`config.mk`:
```
export PLATFORM = asap7
export DESIGN_NAME = rggen_counter_event_scheduler_flat
export DESIGN_NICKNAME = d
export VERILOG_FILES = /design/src/rtl/rggen_counter_event_scheduler_pkg.sv /design/src/rtl/rggen_counter_event_scheduler_if.sv /design/src/rtl/rggen_counter_event_scheduler_channel.sv /design/src/rtl/rggen_counter_event_scheduler.sv /design/src/flat_wrapper.sv
export SDC_FILE = /design/constraint.sdc
export NUM_CORES = 1
export LEC_CHECK = 0
export BUFFER_PORTS_ARGS = -buffer_cell BUFx3_ASAP7_75t_R
export CAP_MARGIN = 20
export CORE_ASPECT_RATIO = 0.5
export CORE_MARGIN = 0.75
export CORE_UTILIZATION = 51
export CORNER = WC
export CTS_CLUSTER_DIAMETER = 20
export DETAILED_ROUTE_END_ITERATION = 10
export GPL_TIMING_DRIVEN = 0
export PLACE_DENSITY = 0.83
export SLEW_MARGIN = 20
export SYNTH_ARGS = -nofsm -noshare
export SYNTH_HDL_FRONTEND = slang
export SYNTH_SLANG_ARGS = --single-unit
```
`constraint.sdc`:
```
# times in ps, capacitances in fF
create_clock -name i_clk -period 640 [get_ports i_clk]
set_clock_uncertainty 20 [all_clocks]
set_input_delay 128 -clock i_clk [delete_from_list [all_inputs] [get_ports i_clk]]
set_output_delay 128 -clock i_clk [all_outputs]
set_load 5 [all_outputs]
```
`src/rtl/rggen_counter_event_scheduler_pkg.sv`:
```
// ---------------------------------------------------------------------------
// rggen_counter_sched_pkg
// Shared types and helpers for the counter event scheduler.
//   - sched_state_e : per-channel clear-sequencing FSM state
//   - sat_add       : pending update, clamped to [lo, hi]
//   - sat_clips     : flags when the same update had to be clamped
// The arithmetic runs at SAT_CALC_W bits, wide enough for any pending width
// (up to 8 bits) plus the worst-case step of +/-2 in one cycle.
// Signed/unsigned pending selection is made by the caller through the bounds
// it passes (see RGGEN_COUNTER_SCHED_DOWN_EN in the channel module).
// ---------------------------------------------------------------------------
package rggen_counter_sched_pkg;

  typedef enum logic [1:0] {
    IDLE      = 2'd0,
    CLR_WAIT  = 2'd1,
    CLR_ISSUE = 2'd2
  } sched_state_e;

  localparam int SAT_CALC_W = 12;

  function automatic logic signed [SAT_CALC_W-1:0] sat_add(
    input logic signed [SAT_CALC_W-1:0] cur,
    input logic signed [SAT_CALC_W-1:0] delta,
    input logic signed [SAT_CALC_W-1:0] lo,
    input logic signed [SAT_CALC_W-1:0] hi
  );
    logic signed [SAT_CALC_W-1:0] sum;
    sum = cur + delta;
    if (sum > hi)      sat_add = hi;
    else if (sum < lo) sat_add = lo;
    else               sat_add = sum;
  endfunction

  function automatic logic sat_clips(
    input logic signed [SAT_CALC_W-1:0] cur,
    input logic signed [SAT_CALC_W-1:0] delta,
    input logic signed [SAT_CALC_W-1:0] lo,
    input logic signed [SAT_CALC_W-1:0] hi
  );
    logic signed [SAT_CALC_W-1:0] sum;
    sum = cur + delta;
    sat_clips = (sum > hi) || (sum < lo);
  endfunction

endpackage

```
`src/rtl/rggen_counter_event_scheduler_if.sv`:
```
// ---------------------------------------------------------------------------
// rggen_counter_event_scheduler_if
// Bundles the event inputs and counter-side outputs of the scheduler.
//   i_enable      : global dispense enable
//   i_event_up    : per-channel increment event pulse
//   i_event_down  : per-channel decrement event pulse
//   i_clear_req   : per-channel clear request pulse
//   i_sw_write    : per-channel software write in progress
//   o_up/o_down   : one step per cycle to the counter
//   o_clear       : clear strobe to the counter
//   o_overflow    : sticky, pending accumulator saturated
//   o_busy        : pending non-zero or clear outstanding
// master = event source / counter side, slave = scheduler.
// Optional feature macro: RGGEN_COUNTER_SCHED_DOWN_EN (affects the scheduler).
// ---------------------------------------------------------------------------
interface rggen_counter_event_scheduler_if #(
  parameter int CHANNELS = 4
);
  logic                i_enable;
  logic [CHANNELS-1:0] i_event_up;
  logic [CHANNELS-1:0] i_event_down;
  logic [CHANNELS-1:0] i_clear_req;
  logic [CHANNELS-1:0] i_sw_write;
  logic [CHANNELS-1:0] o_up;
  logic [CHANNELS-1:0] o_down;
  logic [CHANNELS-1:0] o_clear;
  logic [CHANNELS-1:0] o_overflow;
  logic [CHANNELS-1:0] o_busy;

  modport master (
    output i_enable, i_event_up, i_event_down, i_clear_req, i_sw_write,
    input  o_up, o_down, o_clear, o_overflow, o_busy
  );

  modport slave (
    input  i_enable, i_event_up, i_event_down, i_clear_req, i_sw_write,
    output o_up, o_down, o_clear, o_overflow, o_busy
  );
endinterface

```
`src/rtl/rggen_counter_event_scheduler_channel.sv`:
```
// ---------------------------------------------------------------------------
// rggen_counter_sched_channel
// One scheduler channel: net-pending accumulator, sticky overflow and the
// clear-sequencing FSM (IDLE / CLR_WAIT / CLR_ISSUE).
// Ports:
//   i_clk, i_rst      : clock, asynchronous active-high reset
//   i_enable          : dispense enable (events still accumulate when low)
//   i_event_up/down   : event pulses
//   i_clear_req       : clear request pulse
//   i_sw_write        : software write in progress (stalls dispense/clear)
//   o_up/o_down       : step strobes, never high together
//   o_clear           : one-cycle clear strobe
//   o_overflow        : sticky saturation flag
//   o_busy            : pending != 0 or clear outstanding
// Macro RGGEN_COUNTER_SCHED_DOWN_EN: when defined, pending is signed and
// down events are honoured; otherwise pending is unsigned, down is ignored
// and o_down is tied low.
// ---------------------------------------------------------------------------
module rggen_counter_sched_channel
  import rggen_counter_sched_pkg::*;
#(
  parameter int PENDING_WIDTH = 4
) (
  input  logic i_clk,
  input  logic i_rst,
  input  logic i_enable,
  input  logic i_event_up,
  input  logic i_event_down,
  input  logic i_clear_req,
  input  logic i_sw_write,
  output logic o_up,
  output logic o_down,
  output logic o_clear,
  output logic o_overflow,
  output logic o_busy
);

`ifdef RGGEN_COUNTER_SCHED_DOWN_EN
  localparam int P_LO_I = -(2 ** (PENDING_WIDTH - 1));
  localparam int P_HI_I = (2 ** (PENDING_WIDTH - 1)) - 1;
`else
  localparam int P_LO_I = 0;
  localparam int P_HI_I = (2 ** PENDING_WIDTH) - 1;
`endif
  localparam logic signed [SAT_CALC_W-1:0] P_LO = SAT_CALC_W'(P_LO_I);
  localparam logic signed [SAT_CALC_W-1:0] P_HI = SAT_CALC_W'(P_HI_I);

  sched_state_e               r_state;
  logic [PENDING_WIDTH-1:0]   r_pending;
  logic                       r_overflow;

  logic                       w_stall;
  logic                       w_pos;
  logic                       w_neg;
  logic                       w_down_in;
  logic signed [SAT_CALC_W-1:0] w_cur;
  logic signed [SAT_CALC_W-1:0] w_delta;
  logic [PENDING_WIDTH-1:0]   w_next;
  logic                       w_clip;

`ifdef RGGEN_COUNTER_SCHED_DOWN_EN
  assign w_down_in = i_event_down;
  assign w_cur     = {{(SAT_CALC_W-PENDING_WIDTH){r_pending[PENDING_WIDTH-1]}}, r_pending};
  assign w_pos     = !r_pending[PENDING_WIDTH-1] && (|r_pending);
  assign w_neg     = r_pending[PENDING_WIDTH-1];
`else
  logic w_unused_down;
  assign w_unused_down = i_event_down;
  assign w_down_in     = 1'b0;
  assign w_cur         = {{(SAT_CALC_W-PENDING_WIDTH){1'b0}}, r_pending};
  assign w_pos         = |r_pending;
  assign w_neg         = 1'b0;
`endif

  // Any non-IDLE state blocks dispense so no step races the clear.
  assign w_stall = !i_enable || i_sw_write || (r_state != IDLE);
  assign o_up    = !w_stall && w_pos;
  assign o_down  = !w_stall && w_neg;

  // Net change: events in, minus the step handed to the counter this cycle.
  always_comb begin
    w_delta = '0;
    if (i_event_up) w_delta = w_delta + SAT_CALC_W'(1);
    if (w_down_in)  w_delta = w_delta - SAT_CALC_W'(1);
    if (o_up)       w_delta = w_delta - SAT_CALC_W'(1);
    if (o_down)     w_delta = w_delta + SAT_CALC_W'(1);
  end

  assign w_next = PENDING_WIDTH'(sat_add(w_cur, w_delta, P_LO, P_HI));
  assign w_clip = sat_clips(w_cur, w_delta, P_LO, P_HI);

  always_ff @(posedge i_clk or posedge i_rst) begin
    if (i_rst) begin
      r_state    <= IDLE;
      r_pending  <= '0;
      r_overflow <= 1'b0;
    end else begin
      case (r_state)
        IDLE: begin
          if (i_clear_req) begin
            // Events in the request cycle are dropped along with the backlog.
            r_pending  <= '0;
            r_overflow <= 1'b0;
            r_state    <= i_sw_write ? CLR_WAIT : CLR_ISSUE;
          end else begin
            r_pending <= w_next;
            if (w_clip) r_overflow <= 1'b1;
          end
        end
        CLR_WAIT: begin
          if (!i_sw_write) r_state <= CLR_ISSUE;
        end
        CLR_ISSUE: begin
          // A write landing on the clear cycle wins at the counter, so retry.
          r_state <= i_sw_write ? CLR_WAIT : IDLE;
        end
        default: r_state <= IDLE;
      endcase
    end
  end

  assign o_clear    = (r_state == CLR_ISSUE);
  assign o_overflow = r_overflow;
  assign o_busy     = (|r_pending) || (r_state != IDLE);

endmodule

```
`src/rtl/rggen_counter_event_scheduler.sv`:
```
// ---------------------------------------------------------------------------
// rggen_counter_event_scheduler
// Sequencing front-end for a bank of rggen_bit_field_counter instances.
// Accumulates per-channel net event counts, dispenses at most one up/down
// step per channel per cycle and sequences clears around software writes.
// Ports:
//   i_clk : clock
//   i_rst : asynchronous active-high reset
//   bus   : rggen_counter_event_scheduler_if.slave (events in, steps out)
// Parameters: CHANNELS (1..32), PENDING_WIDTH (2..8).
// Macro RGGEN_COUNTER_SCHED_DOWN_EN enables signed up/down accumulation;
// without it the bank is up-only with an unsigned accumulator.
// ---------------------------------------------------------------------------
module rggen_counter_event_scheduler
  import rggen_counter_sched_pkg::*;
#(
  parameter int CHANNELS      = 4,
  parameter int PENDING_WIDTH = 4
) (
  input  logic                                  i_clk,
  input  logic                                  i_rst,
  rggen_counter_event_scheduler_if.slave        bus
);

  logic [CHANNELS-1:0] w_enable;
  logic [CHANNELS-1:0] w_up;
  logic [CHANNELS-1:0] w_down;
  logic [CHANNELS-1:0] w_clear;
  logic [CHANNELS-1:0] w_overflow;
  logic [CHANNELS-1:0] w_busy;

  assign w_enable = {CHANNELS{bus.i_enable}};

  for (genvar g = 0; g < CHANNELS; g++) begin : g_ch
    rggen_counter_sched_channel #(
      .PENDING_WIDTH (PENDING_WIDTH)
    ) u_ch (
      .i_clk        (i_clk),
      .i_rst        (i_rst),
      .i_enable     (w_enable[g]),
      .i_event_up   (bus.i_event_up[g]),
      .i_event_down (bus.i_event_down[g]),
      .i_clear_req  (bus.i_clear_req[g]),
      .i_sw_write   (bus.i_sw_write[g]),
      .o_up         (w_up[g]),
      .o_down       (w_down[g]),
      .o_clear      (w_clear[g]),
      .o_overflow   (w_overflow[g]),
      .o_busy       (w_busy[g])
    );
  end

  assign bus.o_up       = w_up;
  assign bus.o_down     = w_down;
  assign bus.o_clear    = w_clear;
  assign bus.o_overflow = w_overflow;
  assign bus.o_busy     = w_busy;

endmodule

```
`src/flat_wrapper.sv`:
```
// flat-port wrapper written by rule: the top's interface ports become plain ports
module rggen_counter_event_scheduler_flat import rggen_counter_sched_pkg::*;
#(
  parameter int CHANNELS      = 4,
  parameter int PENDING_WIDTH = 4
)
  (i_clk, i_rst, bus_i_enable, bus_i_event_up, bus_i_event_down, bus_i_clear_req, bus_i_sw_write, bus_o_up, bus_o_down, bus_o_clear, bus_o_overflow, bus_o_busy);
  rggen_counter_event_scheduler_if #(.CHANNELS(CHANNELS)) bus_i ();
  input  logic i_clk;
  input  logic i_rst;
  input wire logic [$bits(bus_i.i_enable)-1:0] bus_i_enable;
  input wire logic [$bits(bus_i.i_event_up)-1:0] bus_i_event_up;
  input wire logic [$bits(bus_i.i_event_down)-1:0] bus_i_event_down;
  input wire logic [$bits(bus_i.i_clear_req)-1:0] bus_i_clear_req;
  input wire logic [$bits(bus_i.i_sw_write)-1:0] bus_i_sw_write;
  output wire logic [$bits(bus_i.o_up)-1:0] bus_o_up;
  output wire logic [$bits(bus_i.o_down)-1:0] bus_o_down;
  output wire logic [$bits(bus_i.o_clear)-1:0] bus_o_clear;
  output wire logic [$bits(bus_i.o_overflow)-1:0] bus_o_overflow;
  output wire logic [$bits(bus_i.o_busy)-1:0] bus_o_busy;
  assign bus_i.i_enable = bus_i_enable;
  assign bus_i.i_event_up = bus_i_event_up;
  assign bus_i.i_event_down = bus_i_event_down;
  assign bus_i.i_clear_req = bus_i_clear_req;
  assign bus_i.i_sw_write = bus_i_sw_write;
  assign bus_o_up = bus_i.o_up;
  assign bus_o_down = bus_i.o_down;
  assign bus_o_clear = bus_i.o_clear;
  assign bus_o_overflow = bus_i.o_overflow;
  assign bus_o_busy = bus_i.o_busy;
  rggen_counter_event_scheduler #(.CHANNELS(CHANNELS), .PENDING_WIDTH(PENDING_WIDTH)) u_core (.i_clk(i_clk), .i_rst(i_rst), .bus(bus_i));
endmodule
```
==> qor.yml, run 1 <==
timing:
  max-slew-margin-rel_pct: 53.3
  setup_viol: 0
  hold_ws_ps: 33.2
  max_freq_mhz: 1610
  slew_viol_final: 0
  post-route-min-period_ps: 622
  hold_viol_final: 0
  layout_worst_path_cycle_share_pct: 97.2
  tightest_slew_ps: 149
  setup_tns_ps: 0
critical_path:
  cp-start-kind: "flip-flop"
  arrival_ps: 687
  r2r_start: "u_core.g_ch[0].u_ch.r_pending[0]"
  rr_worst_depth: 11
  r2r_end: "u_core.g_ch[0].u_ch.r_pending[0]"
  cp.required_ps: 704
  r2r_setup_slack_ps: 18
  path_max_fanout: 4
  crit_type: "reg2reg"
  cp-end-kind: "flip-flop"
finish:
  fin_nets: 327
  diodes: 0
  stdcell_count: 341
  syn2layout_area_growth_pct: 20.0
  drive_above_1_share_pct: 42.6
clock_network:
  clockBufferDepth: 2
  htree_num_levels: 1
  tritoncts: "built"
  cts-root-buf: "BUFx4"
  clk_pin_slew_ps: 45
  clock_latency_ps: 79
  cts_made_buffers: 3
  ctsHoldBuffers: 0
  cts_sinks: 28
min_path:
  min_from: "bus_i_clear_req[1]"
  holdPathStages: 2
  min_path_type: "in2reg"
  worstHoldEndpoint: "u_core.g_ch[1].u_ch.o_overflow"
routing:
  final_antenna_net_count: 0
  drt-vias-per-instance: 6.31
  drt_iter0_markers: 75
  dr.pass1.iters: 3
  drc_errors: 0
  wirelength_um: 508
  via_count: 2152
  wl_per_cell_um: 1.49
placed_design:
  dp.cells: 332
  place.gp.congestion: 0.527
  portBuffers: 30
  hpwl_um: 390
floorplan:
  core_um2: 55.1
  die_h_um: 6.90
  initial_core_util_pct: 54.0
  die_area_um2: 84.9
  die_w_um: 12.3
  pin_count: 39
  rows: 19
synthesis:
  yosysTopAreaCellShare_pct: 35.7
  yosysWarnings: 1
  synth_seq_area_share_pct: 35.7
  syn_area_per_cell_um2: 0.128
  ys_ff_latch: 28
  synth_ff_type: "DFFASRHQNx1"
  ys_types: 33
  synth.area.top_cells: "DFFASRHQNx1, BUFx2, INVx1"
  yosysTopAreaCell: "DFFASRHQNx1"
  synth_area_um2: 29.8
  async_flop_share_pct: 100
  synthCells: 233
  yosysMostFrequentCell: "INVx1"
  synth_common_cells: "INVx1, BUFx2, DFFASRHQNx1, OA21x2, OA211x2"
global_route:
  grtUsageTotal_pct: 7.76
  grt_max_degree: 17
  grt_pass1_vias: 2073
  grt-ovfl-total: 0
  grt_first_pass_wirelength_um: 884
pwr:
  powerDensity_nw_per_um2: 3750
  p_leak_nw: 416
  ir_drop_v: 0.00164
job:
  drv_cap: 0
status:
  status: "finished clean"
[final cells by class]
| cell class | instances | area (µm²) |
|---|---|---|
| fill | 283 | 19.4 |
| multi-input combinational | 130 | 14.7 |
| sequential | 28 | 10.6 |
| timing repair buffer | 36 | 3.13 |
| buffer | 34 | 2.70 |
| inverter | 39 | 1.72 |
| tie | 32 | 1.40 |
| tap | 38 | 1.11 |
| clock buffer | 3 | 0.306 |
| clock inverter | 1 | 0.0729 |
[worst max-delay path: stages (launching register included)]
cell         delay [ps]
DFFASRHQNx1         119
AND4x2               48
OR4x2                71
XOR2x2               61
NOR2x1               24
FAx1                 55
INVx1                32
AND3x2               37
AO21x1               32
OR3x1                43
OA211x2              55
BUFx6f               27
[worst max path at each step]
| stage | depth (start not counted) | from | slack (ps) | endpoint |
|---|---|---|---|---|
| after CTS | 11 | u_core.g_ch[0].u_ch.r_pending[0] | 13 | u_core.g_ch[0].u_ch.r_pending[0] |
| after global routing | 11 | u_core.g_ch[0].u_ch.r_pending[0] | -0.4 | u_core.g_ch[0].u_ch.r_pending[0] |
| final | 11 | u_core.g_ch[0].u_ch.r_pending[0] | 18 | u_core.g_ch[0].u_ch.r_pending[0] |
| after floorplan | 11 | u_core.g_ch[0].u_ch.r_pending[2] | 11 | u_core.g_ch[0].u_ch.r_pending[0] |
| after global placement | 12 | bus_i_enable | -45 | u_core.g_ch[0].u_ch.r_pending[0] |
| after detailed placement | 12 | bus_i_enable | -52 | u_core.g_ch[0].u_ch.r_pending[0] |
[flip-flops by register name (all words and copies together), names as in the netlist]
signal                       flops
u_core.g_ch.u_ch.r_pending      16
u_core.g_ch.u_ch.o_overflow      4
u_core.g_ch.u_ch.r_state         8
[cell usage in the layout, fill, tap and decap left out, types with 6 or more instances in the layout]
cell	Yosys	layout
INVx1	39	38
BUFx2	31	36
BUFx3	0	30
DFFASRHQNx1	28	28
TIEHIx1	1	28
OA21x2	14	14
OA211x2	12	12
NAND2x1	10	10
AO21x1	9	9
NOR2x1	8	8
AND3x1	8	7
AND4x1	6	6
OAI21x1	6	6
[report_power, final]
part	switching [mW]	internal, mW	total (mW)
Sequential	0.00815	0.0367	0.0449
Combinational	0.0343	0.0347	0.0694
Clock	0.0124	0.00722	0.0197
Total	0.0549	0.0787	0.134
[stage by stage]
step	utilization (%)	total power, mW	instance area (µm²)	setup slack, ps
global route	64.8	0.140	35.7	-0.416
detailed placement	63.4	0.114	35.0	-52.2
CTS	64.5	0.134	35.6	13.0
floorplan	-	0.102	31.1	10.8
global placement	63.1	0.112	34.8	-44.6
finish	64.8	0.134	35.7	17.6
[cells by family after synthesis]
family	Yosys count	share of synthesized area, %
flops	28	35.7
buf+inv	73	14.8
simple gates	60	19.3
other cells	2	0.294
xor+xnor	10	5.44
compound gates	56	21.8
fa+ha+maj	4	2.74
[metal layers]
layer | part of all wire (%) | track usage (%) | routed length (µm) | vias up
M7 | 0 | 0 | 0 | -
M6 | 0 | 0 | 0 | 0
M5 | 2.0 | 1.45 | 10 | 0
M4 | 8.5 | 2.23 | 43 | 19
M3 | 51 | 16.5 | 261 | 115
M2 | 38 | 17.5 | 192 | 1163
M1 | - | - | - | 855
[repair_timing]
item / 4_1_cts / 5_1_grt
hold endpoints to repair: 0 / 0
gates resized for setup: 0 / 1
cloned: 0 / 0
pin swaps: 0 / 5
endpoints found under the setup margin: 1 / 1
setup buffers: 3 / 2
Note: power is estimated with default switching activity, not from simulation.
==> run 2: changes to the inputs <==
Settings changed: CORE_UTILIZATION 51 to 57, PLACE_DENSITY 0.83 to unset, PLACE_DENSITY_LB_ADDON set to 0.05.
Clock period 640 ps to 610 ps, I/O delays scaled along.
==> run 2 against run 1 <==
Compared with the run above: largest power group unchanged; clock-buffer cell count unchanged; critical path depth unchanged; sequential cell count unchanged; die area down 8.8%; cell area up 1.4%; fmax up 4.3%; power up 4.2%; first-iteration DRC count up 20%; global-route usage up 1.0 points; worst setup slack worse by 4.6 ps.
==> qor.yml, run 2 (same netlist as run 1, synthesis figures left out) <==
finish:
  fin_nets: 336  # +2.8%
  drive_above_1_share_pct: 44.1  # +1.5 points
  syn2layout_area_growth_pct: 21.8
  seq_area_um2: 10.6  # unchanged
  largest_register_ffs: 16  # unchanged
  layout_common_cells: "BUFx2, INVx1, BUFx3, DFFASRHQNx1, TIEHIx1"
  diodes: 0  # unchanged
  largest-register: "u_core.g_ch.u_ch.r_pending"
  layout_commonest_cell: "BUFx2"
  final_cell_area_um2: 36.2  # +1.4%
  multi_input_comb_area_um2: 14.7  # unchanged
  fill_cells: 280  # -1.1%
pwr:
  ir_drop_v: 0.00178  # +8.5%
  p_leak_nw: 423  # +1.6%
  powerDensity_nw_per_um2: 3850  # +2.7%
floorplan:
  initial_core_util_pct: 60.0  # +6.0 points
  rows: 18  # -1
  die_w_um: 11.7  # -4.7%
  die_h_um: 6.61  # -4.2%
  core_um2: 49.6  # -10%
  die_area_um2: 77.4  # -8.8%
  pin_count: 39  # unchanged
routing:
  dr.pass1.iters: 2  # -1
  wirelength_um: 528  # +3.9%
  drt-vias-per-instance: 6.47  # +2.5%
  drc_errors: 0  # unchanged
  via_count: 2244  # +4.3%
  wl_per_cell_um: 1.52  # +2.1%
  final_antenna_net_count: 0  # unchanged
  drt_iter0_markers: 90  # +20%
clock_network:
  cts-root-buf: "BUFx2"
  htree_num_levels: 1  # unchanged
  clockBufferDepth: 2  # unchanged
  cts_made_buffers: 3  # unchanged
  cts_sinks: 28  # unchanged
  tritoncts: "built"
  clk_pin_slew_ps: 68  # +23 ps
  ctsHoldBuffers: 0  # unchanged
  clock_latency_ps: 76  # -3 ps
critical_path:
  r2r_setup_slack_ps: 13  # -5 ps
  arrival_ps: 657  # -30 ps
  critPathMaxStageDelay_ps: 109  # -10 ps
  critPathBufInv: 2  # unchanged
  cpLargestDelayFamily: "simple AND/OR/NAND/NOR gates"
  cp_cell_sequence: "AND4x2, OR4x2, XOR2x2, NOR2x1, FAx1, INVx1, AND3x2, AO21x1, OR3x1, OA211x2, BUFx6f"
  r2r_start: "u_core.g_ch[0].u_ch.r_pending[2]"
  cp_slowest_cell: "DFFASRHQNx1"
  r2r_end: "u_core.g_ch[0].u_ch.r_pending[0]"
  cp.required_ps: 670  # -35 ps
  rr_worst_depth: 11  # unchanged
  path_max_fanout: 3  # -1
  cp-end-kind: "flip-flop"
  crit_type: "reg2reg"
  cp-start-kind: "flip-flop"
min_path:
  min_path_type: "in2async"
job:
  drv_cap: 0  # unchanged
global_route:
  grt_use_m3_pct: 17.6  # +1.2 points
  busiest_layer: "M2"
  m2_usage_pct: 20.6  # +3.1 points
  grt_max_degree: 15  # -2
  grt_first_pass_wirelength_um: 892  # +0.90%
  grtUsageTotal_pct: 8.79  # +1.0 points
  globalRoutem4Util_pct: 3.01  # +0.78 points
  grt_pass1_vias: 2109  # +1.7%
  grt-ovfl-total: 0  # unchanged
placed_design:
  postPlaceCellArea_um2: 35.1  # +0.25%
  portBuffers: 30  # unchanged
  place_ws_ps: -81.4  # -29.2 ps
  place.gp.congestion: 0.530  # +0.57%
  hpwl_um: 406  # +4.0%
timing:
  slew_viol_final: 0  # unchanged
  post-route-min-period_ps: 597  # -25.4 ps
  setup_slack_ps: 13.0  # -4.58 ps
  max_freq_mhz: 1680  # +4.3%
  tightest_slew_ps: 152  # +2.73 ps
  layout_worst_path_cycle_share_pct: 97.9  # +0.62 points
  setup_viol: 0  # unchanged
  hold_ws_ps: 16.9  # -16.2 ps
  max-slew-margin-rel_pct: 52.4  # -0.85 points
  hold_viol_final: 0  # unchanged
status:
  status: "finished clean"
==> run 2: cell types whose count changed in the layout (fill, tap and decap cells not counted) <==
cell / change
BUFx2: +11
BUFx4: -3
INVx3: -1
BUFx6f: +1
==> run 2: where the power goes <==
part	internal [mW]	leakage, nW	switching, mW
clock	0.00401	2.83	0.0119
combinational	0.0392	364	0.0374
sequential	0.0385	56.4	0.00807
total	0.0817	423	0.0574
==> run 2: worst max-delay path by stage <==
stage	from	depth (start not counted)	endpoint	slack [ps]
final	u_core.g_ch[0].u_ch.r_pending[2]	11	u_core.g_ch[0].u_ch.r_pending[0]	13
after global routing	u_core.g_ch[0].u_ch.r_pending[2]	11	u_core.g_ch[0].u_ch.r_pending[0]	-3
after CTS	u_core.g_ch[0].u_ch.r_pending[2]	11	u_core.g_ch[0].u_ch.r_pending[0]	1
after detailed placement	bus_i_enable	12	u_core.g_ch[0].u_ch.r_pending[0]	-81
after global placement	bus_i_enable	12	u_core.g_ch[0].u_ch.r_pending[0]	-78
after floorplan	u_core.g_ch[0].u_ch.r_pending[2]	11	u_core.g_ch[0].u_ch.r_pending[0]	-15
==> run 2: per-stage QoR <==
step                      util, %  setup TNS [ps]  power (mW)  cells
after global placement       70.0            -123       0.118    329
after floorplan                 -           -15.1       0.106    263
final                        73.0               0       0.140    347
after CTS                    72.1               0       0.137    341
after global routing         73.0           -2.54       0.145    347
after detailed placement     70.7            -144       0.120    331
==> run 2: area by class of cell <==
class | count | share of cell area, %
Sequential cell | 28 | 29.3
Tap cell | 36 | 2.90
Multi-Input combinational cell | 130 | 40.5
Timing Repair Buffer | 45 | 10.7
Clock buffer | 3 | 0.604
Buffer | 34 | 7.44
Inverter | 39 | 4.75
Tie cell | 32 | 3.86
==> run 2: metal layers <==
metal  vias to the layer above  routed length [µm]
M1                         872                   -
M2                        1202                 196
M3                         150                 260
M4                          20                  61
M5                           0                  10
M6                           0                   0
M7                           -                   0
==> run 2: repair_timing <==
action                     4_1_cts  5_1_grt
setup endpoints to repair        1        1
setup buffers                    7        6
gates cloned                     0        0
resized for setup                0        1
pin swaps                        0        4
